==> src/rtl/nor_gate.sv <==
// Bitwise two-input NOR with a zero-latency result, a registered copy and a
// saturating counter of enabled cycles whose result is all ones.
module nor_gate #(
    parameter int WIDTH = 1,
    parameter int CNT_W = 8
) (
    input  logic             clk_i,
    input  logic             rst_i,
    input  logic             en_i,
    input  logic             clr_i,
    input  logic [WIDTH-1:0] A_i,
    input  logic [WIDTH-1:0] B_i,
    output logic [WIDTH-1:0] F_o,
    output logic [WIDTH-1:0] F_r_o,
    output logic [CNT_W-1:0] hit_cnt_o,
    output logic             hit_sat_o
);

    localparam logic [CNT_W-1:0] CntMax = '1;

    logic [WIDTH-1:0] fReg_q;
    logic [WIDTH-1:0] fReg_d;
    logic [CNT_W-1:0] hitCnt_q;
    logic [CNT_W-1:0] hitCnt_d;
    logic             allOnes;

    assign F_o     = ~(A_i | B_i);
    assign allOnes = &F_o;

    // Clear beats increment; the counter sticks at its maximum instead of wrapping.
    always_comb begin
        fReg_d   = fReg_q;
        hitCnt_d = hitCnt_q;
        if (en_i) begin
            fReg_d = F_o;
        end
        if (clr_i) begin
            hitCnt_d = '0;
        end else if (en_i && allOnes && (hitCnt_q != CntMax)) begin
            hitCnt_d = hitCnt_q + CNT_W'(1);
        end
    end

    always_ff @(posedge clk_i) begin
        if (rst_i) begin
            fReg_q   <= '0;
            hitCnt_q <= '0;
        end else begin
            fReg_q   <= fReg_d;
            hitCnt_q <= hitCnt_d;
        end
    end

    assign F_r_o     = fReg_q;
    assign hit_cnt_o = hitCnt_q;
    assign hit_sat_o = (hitCnt_q == CntMax);

endmodule

==> config.mk <==
export PLATFORM = asap7
export DESIGN_NAME = nor_gate
export DESIGN_NICKNAME = d
export VERILOG_FILES = /design/src/rtl/nor_gate.sv
export SDC_FILE = /design/constraint.sdc
export NUM_CORES = 1
export LEC_CHECK = 0
export BUFFER_PORTS_ARGS = -buffer_cell BUFx2_ASAP7_75t_R
export CORE_AREA = 2.5 2.5 6.6 6.8
export CORNER = BC
export CTS_BUF_LIST = BUFx4_ASAP7_75t_R
export CTS_CLUSTER_DIAMETER = 8
export DETAILED_ROUTE_END_ITERATION = 16
export DIE_AREA = 0 0 9.1 9.3
export HOLD_SLACK_MARGIN = 3.0
export PLACE_DENSITY = 0.75
export SLEW_MARGIN = 10
export SYNTH_ARGS = -nofsm -noshare
export SYNTH_HDL_FRONTEND = slang
export SYNTH_SLANG_ARGS = --single-unit
export TNS_END_PERCENT = 1
==> constraint.sdc <==
# times in ps, capacitances in fF
create_clock -name clk_i -period 220 [get_ports clk_i]
set_input_delay 22 -clock clk_i [delete_from_list [all_inputs] [get_ports clk_i]]
set_output_delay 22 -clock clk_i [all_outputs]
set_load 3 [all_outputs]
Word-level counts from Yosys, hierarchy flattened --
Index checks and enable logic that the tools add are counted.
Storage, ports and cells: word-level logic and storage cells 10, flip-flop bits (word level) 9, input port bits 6
Cells by class: bitwise operators 2, equality and inequality tests 2, reductions and logical operators 3, add/sub/neg operators 1
Operators by type and width (count):
- 8-bit by 1-bit adder with 8-bit output (second input constant) | 1
- 8-bit equality test (second input constant) | 1
- 8-bit inequality test (second input constant) | 1
- 1-bit logical AND | 2
- 2-bit OR reduction | 1
- 1-bit inverter | 1
- 1-bit bitwise OR | 1

Depth between registers and ports, before layout --
Gate-level depths: netlist (run 1).
depth after elaboration 4, depth in mapped cells 4

Worst setup path before layout (run 1) --
Ideal clock, no wire load.
path type reg-to-reg, start reg hitCnt_q[2] (netlist: hit_cnt_o[2]), end reg hitCnt_q[6] (netlist: hit_cnt_o[6]), period minus slack after synthesis 156.9 ps, data required time 209.9 ps, cell stages (with the launch flop) 5, data arrival time 146.8 ps, buffers on the path 0, slack 63.1 ps, path through DFFHQNx1 > OR4x1 > OR3x1 > OR3x1 > OA211x2
On the way: cells in the longest elaborated chain, start to end 2, elaborated cells between the ends (all ways) 3, those cells by class 1 x add/sub; 1 x eq/ne; 1 x reduce/logical
Ends and longest elaborated chain:
- start: declaration | line 23 | logic [CNT_W-1:0] hitCnt_q;
- start signal: assignment | line 50 | hitCnt_q <= hitCnt_d;
- parallel branches: the longest is 2 deep, another holds 8-bit by 1-bit adder with 8-bit output
Several ways; the timed one is not identified. A chain may end at the register's enable or synchronous reset.

Final worst setup path (run 1) --
start reg hitCnt_q[6] (netlist: hit_cnt_o[6]), end out hit_sat_o
On the way: cells in the longest elaborated chain, start to end 1
Ends and longest elaborated chain:
- 8-bit equality test | line 56 | assign hit_sat_o = (hitCnt_q == CntMax);
- end: declaration | line 16 | output logic hit_sat_o
Every way passes these cells.

==> metrics.md, run 1 <==
| Metric | Value |
|---|---|
| Multi-input gate area | `3.499 um^2` |
| Worst slack, placed | `about 60 ps` |
| Worst Path Arrival | `150 ps` |
| Synth Area per Inst | `~0.12 um^2` |
| Bufs and invs on worst path | `1` |
| Cells after synthesis | `54` |
| Fin crit share | `0.7832` |
| Crit-path slowest cell | `DFFHQNx1` |
| GRT Util Overall | `0.02437` |
| Grt total ovfl | `0` |
| Leakage | `between 5 and 6 nW` |
| Status | `finished, final reports clean` |
| Drt first pass iters | `2` |
| Worst clock skew | `1.070 ps` |
| Port Buffer Count | `16` |
| Drt initial violations | `26` |
| Row count | `15` |
| Die Area | `between 80 and 90 um^2` |
| Clk sinks | `9` |
| Fmax | `5804 MHz` |
| Antenna violation net count after detailed routing | `0` |
| DP HPWL | `128.5 um` |
| Worst hold path class | `in2reg` |
| Crit Path Category | `reg2out` |
| Vias in the first global route | `530` |
| Launch point of the worst path | `hit_cnt_o[6]` |
| Slew @ Worst Pin | `between 30 and 40 ps` |
| CTS root buffer | `BUFx4` |
| Drt total wl | `roughly 160 um` |
| CTS buffer count | `3` |
| Syn Std Cell Area | `roughly 6.6 um^2` |
| Critical path data required time | `approximately 200 ps` |
| RR Startpoint | `hit_cnt_o[4]` |
| Crit. End Element | `output pin` |
| Setup ws final | `around 48 ps` |
| Top delay family on crit path | `flip-flops` |
| Share of cells above drive strength 1 | `0.3600` |
| Most frequent cells in the layout | `17 x BUFx2, 10 x INVx1, 9 x DFFHQNx1` |
| Critical Path Fanout Max | `5` |
| Largest net degree at the start of global routing | `6` |
| Final worst path period need | `about 170 ps` |
| CP startpoint kind | `flop` |
| Setup TNS | `0 ps` |
| Chip height | `9.300 um` |
| Post-synthesis sequential area ratio | `0.4000` |
| Htree depth | `1` |
| DR vias/cell | `between 5 and 6` |
| Core footprint | `~16 um^2` |
| Via Count | `566` |
| Synth Warn # | `1` |
| IO Pins | `17` |
| Critical-path cell list | `OR4x1, NOR2x1, BUFx2` |
| Initial Util | `0.4000` |
| Clock insertion delay at the later pin of the skew report | `~35 ps` |
| Commonest non-fill, non-tap cell in the layout | `BUFx2` |
| Max rail drop VDD | `approximately 2.9 mV` |
| Ant diodes | `0` |
| First-pass GRT wire length | `about 240 um` |
| # fillers | `89` |
| Reg area | `2.624 um^2` |
| Seq cells post-synth | `9` |
| Min-delay src | `clr_i` |
| Final-report max-slew violation count | `0` |
| DRC Markers | `0` |
| Max-cap violations | `0` |
| Unrepaired setup endpoints after global routing | `false` |
| Post-CTS sizing | `0` |
| Area Overhead vs Synth | `38.44%` |
| Crit-path max cell delay | `48 ps` |
| CTS tree | `built` |
| GPL Wtd Cong | `about 0.48` |
| Pwr Density | `15390 nW/um^2` |
| Nets | `between 80 and 90` |
| Hold Vio Cnt, Final | `0` |
| Clk buf depth | `2` |
| Die width | `~9 um` |
| Syn_nets | `60` |
| WL/cell | `1.476 um` |
| Reg clk slew, reported paths | `between 10 and 15 ps` |
| Synth cell types | `16` |
| Slew HR | `0.8891` |
| Final setup viols | `0` |
-- metal layers --
layer  global-route usage  up-vias  routed length, um
M3                0.03826       32                 64
M5                0.01673        0                 13
M7                      0        -                  0
M4                0.02630       16                 30
M1                      -      232                  -
M6                      0        0                  0
M2                0.04176      286                 47
-- where the power goes --
group          internal [mW]  total (mW)  switching (mW)
sequential            0.0624      0.0628        0.000387
combinational        0.00480      0.0111         0.00633
clock                 0.0431      0.0658          0.0227
-- through the flow --
| step | total power, mW | instance area (um^2) | cells | hold WS, ps | util |
|---|---|---|---|---|---|
| after floorplan | 0.07061 | 6.561 | 54 | 18.33 | - |
| after global placement | 0.07553 | 8.602 | 100 | 35.40 | 0.5244 |
| after detailed placement | 0.07551 | 8.602 | 100 | 35.41 | 0.5244 |
| after CTS | 0.1406 | 9.083 | 105 | 6.836 | 0.5538 |
| after global routing | 0.1438 | 9.083 | 105 | 7.037 | 0.5538 |
| final | 0.1398 | 9.083 | 105 | 7.138 | 0.5538 |
-- flip-flops by register name, summed over array words and instances, names as in the netlist --
| name | count |
|---|---|
| F_r_o | 1 |
| hit_cnt_o | 8 |
-- cell families after synthesis --
family | share of synthesized area
compound gates | 0.2222
buf+inv | 0.06667
flops | 0.4000
simple gates | 0.3111
-- worst min-delay path: stages --
cell and delay (ps):
BUFx2 11, OR3x1 13, OAI21x1 7
-- cells in the mapped netlist --
library cell	instances	area, um^2
INVx1	10	0.4374
DFFHQNx1	9	2.624
OR4x1	5	0.5103
AND3x1	4	0.3499
NOR2x1	4	0.3499
OR3x1	4	0.3499
AO21x1	3	0.2624
AOI21x1	3	0.3499
OA211x2	2	0.2333
OA21x2	2	0.2041
OAI21x1	2	0.2333
OR2x2	2	0.1750
AND4x1	1	0.1021
AOI211x1	1	0.1750
NAND2x1	1	0.08748
OR5x1	1	0.1166
-- cell type report --
type / count / share of cell area
Clock buffer: 4 / 0.04494
Sequential cell: 9 / 0.2889
Inverter: 10 / 0.04815
Multi-Input combinational cell: 35 / 0.3852
Timing Repair Buffer: 17 / 0.1364
Tap cell: 30 / 0.09631
-- path summary, 6_finish.rpt --
kind / cells past startpoint / end / slack, ps
min reg2reg: 1 / hit_cnt_o[2] / 41
min: 3 / hit_cnt_o[5] / 7
max: 3 / hit_sat_o / 48
max reg2reg: 4 / hit_cnt_o[6] / 64
-- what timing repair did --
item | CTS | global route
setup endpoints to repair | 0 | 0
setup buffers | 0 | 0
hold buffers | 1 | 0
hold endpoints to repair | 1 | 0
Power figures use the tool's default switching activity.
==> run 2, diff against run 1 <==
Settings changed: PLACE_DENSITY 0.75 to 0.78.
Clock period 220 ps to 145 ps, I/O delays scaled along.
==> run 2 against run 1 <==
  * Critical endpoint unchanged
  * Largest power group unchanged
  * Global-route usage is 0.21 points higher
  * Sequential share of layout area is 4.5 points lower
  * The flow now finishes with violations (setup timing)
  * Die area stayed put
  * Clock-buffer cell count stayed put
  * Critical path type unchanged
  * Highest routed layer unchanged
==> metrics.md, run 2 (synthesis results as in run 1) <==
| Metric | Value |
|---|---|
| Crit Path Category | `reg2out` |
| Clk buf depth | `2 (unchanged)` |
| Critical Path Fanout Max | `3 (-2)` |
| Antenna violation net count after detailed routing | `0 (unchanged)` |
| Slew @ Worst Pin | `32.22 ps (-3.258 ps)` |
| Final core occ | `0.6551 (+0.1013)` |
| Commonest non-fill, non-tap cell in the layout | `BUFx2` |
| Grt M4 use | `0.01985 (-0.006452)` |
| Clk sinks | `9 (unchanged)` |
| Top delay family on crit path | `simple AND/OR/NAND/NOR gates` |
| Max-cap violations | `0 (unchanged)` |
| IO Pins | `17 (unchanged)` |
| CTS root buffer | `BUFx4` |
| Status | `finished, violations left` |
| Hold Vio Cnt, Final | `0 (unchanged)` |
| Via Count | `632 (+12%)` |
| Critical path data required time | `131 ps (-68 ps)` |
| Worst clock skew | `1.256 ps (+0.1858 ps)` |
| Htree depth | `1 (unchanged)` |
| First-pass GRT wire length | `278 um (+14%)` |
| Leakage | `7.741 nW (+51%)` |
| Initial Util | `0.4000 (unchanged)` |
| Finished Cell Area | `10.75 um^2 (+18%)` |
| Tot Pwr | `0.2145 mW (+53%)` |
| Drt total wl | `178 um (+15%)` |
| Die width | `9.100 um (unchanged)` |
| Nets | `98 (+20%)` |
| Placed cell area | `9.477 um^2 (+10%)` |
| M3 Use GR | `0.04791 (+0.009653)` |
| GRT Util Overall | `0.02646 (+0.002082)` |
| Slew HR | `0.8993 (+0.01018)` |
| Chip height | `9.300 um (unchanged)` |
| Ant diodes | `0 (unchanged)` |
| Setup ws final | `-13.41 ps (-61.10 ps)` |
| Drt first pass iters | `3 (+1)` |
| Port Buffer Count | `16 (unchanged)` |
| GPL Wtd Cong | `0.4952 (+2.8%)` |
| DP HPWL | `142.7 um (+11%)` |
| Vias in the first global route | `617 (+16%)` |
| Critical-path cell list | `OR4x1, BUFx3, NOR2x2, BUFx6f` |
| Clock insertion delay at the later pin of the skew report | `35 ps (about the same)` |
| Final setup viols | `6 (+6)` |
| DR vias/cell | `5.223 (-3.1%)` |
| Grt total ovfl | `0 (unchanged)` |
| Failing checks | `setup timing` |
| Number of flip-flops in the largest register | `8 (unchanged)` |
| Final worst path period need | `roughly 160 ps` |
| Final-report max-slew violation count | `0 (unchanged)` |
| DRC Markers | `0 (unchanged)` |
| Bufs and invs on worst path | `2 (+1)` |
| Crit-path max cell delay | `38 ps (-10 ps)` |
| Worst hold path class | `in2reg` |
| Unrepaired setup endpoints after global routing | `true` |
| Drt initial violations | `14 (-46%)` |
| Most frequent cells in the layout | `16 x BUFx2, 14 x BUFx3, 9 x DFFHQNx1, 9 x INVx1, 5 x OR4x1` |
| Area Overhead vs Synth | `63.78%` |
| Crit-path slowest cell | `DFFHQNx1` |
| Max rail drop VDD | `6.662 mV (+130%)` |
| Fmax | `6313 MHz` |
| WL/cell | `1.471 um (-0.35%)` |
| CTS tree | `built` |
| M2 Track Usage GR | `0.04518 (+0.003428)` |
| Row count | `15 (unchanged)` |
| Fin crit share | `1.092` |
| Share of cells above drive strength 1 | `0.4945 (+0.1345)` |
| Largest net degree at the start of global routing | `6 (unchanged)` |
| Pwr Density | `19960 nW/um^2 (+30%)` |
| Setup TNS | `-38.25 ps (-38.25 ps)` |
| Crit. End Element | `output pin` |
| Die Area | `84.63 um^2 (unchanged)` |
| CP startpoint kind | `flop` |
| Reg clk slew, reported paths | `11 ps (about the same)` |
| Gr busiest metal | `M3` |
| CTS buffer count | `3 (unchanged)` |
| Worst Path Arrival | `144 ps (-6 ps)` |
| Hold slack | `4.865 ps (-2.272 ps)` |
| Core footprint | `16.40 um^2 (unchanged)` |
-- run 2: cell count changes in the layout (fill, tap and decap cells not counted) --
cell / before / now
INVx1: 10 / 9
BUFx3: 0 / 14
BUFx2: 17 / 16
NOR2x1: 4 / 3
NOR2x2: 0 / 1
BUFx6f: 0 / 3
INVx2: 0 / 1
-- run 2: per-stage QoR --
stage          setup WS (ps)  instances
2_1_floorplan         -11.73         54
3_3_place_gp          -5.622        110
3_5_place_dp          -9.823        110
4_1_cts               -13.49        120
5_1_grt               -16.62        121
6_report              -13.41        121
-- run 2: layout make-up --
class	instances	area, um^2
Multi-Input combinational cell	35	3.558
Timing Repair Buffer	33	2.829
Sequential cell	9	2.624
Tap cell	30	0.8748
Fill cell	88	5.657
Clock buffer	4	0.4082
Inverter	10	0.4520
-- run 2: final timing paths --
check        slack [ps]  cells after the start          from            to
min reg2reg          48                      2         F_r_o         F_r_o
max reg2reg         -12                      5  hit_cnt_o[4]  hit_cnt_o[6]
max                 -13                      4  hit_cnt_o[4]     hit_sat_o
min                   5                      3          en_i         F_r_o
-- run 2: repair_timing --
item	CTS	global route
pin swaps	3	2
gates resized for setup	7	3
setup buffers	3	1
gates cloned	0	0
hold buffers	3	0
endpoints found under the hold margin	4	0
endpoints found under the setup margin	5	10
-- run 2: worst register-to-register path, stage by stage, from the launching register on --
cell and delay, ps:
DFFHQNx1 38, OR4x1 30, BUFx3 15, OR3x1 23, OR3x1 25, OA211x2 24
-- run 2: power by group --
group / internal, mW / leakage, nW / switching (mW)
clock network: 0.0654 / 0.304 / 0.0336
registers: 0.0947 / 1.48 / 0.000472
logic: 0.00968 / 5.95 / 0.0107
total: 0.170 / 7.74 / 0.0447
-- run 2: metal layers --
layer,up-vias,routed length (um)
M4,16,24
M2,309,54
M6,0,0
M3,43,81
M1,264,-
M7,-,0
M5,0,17
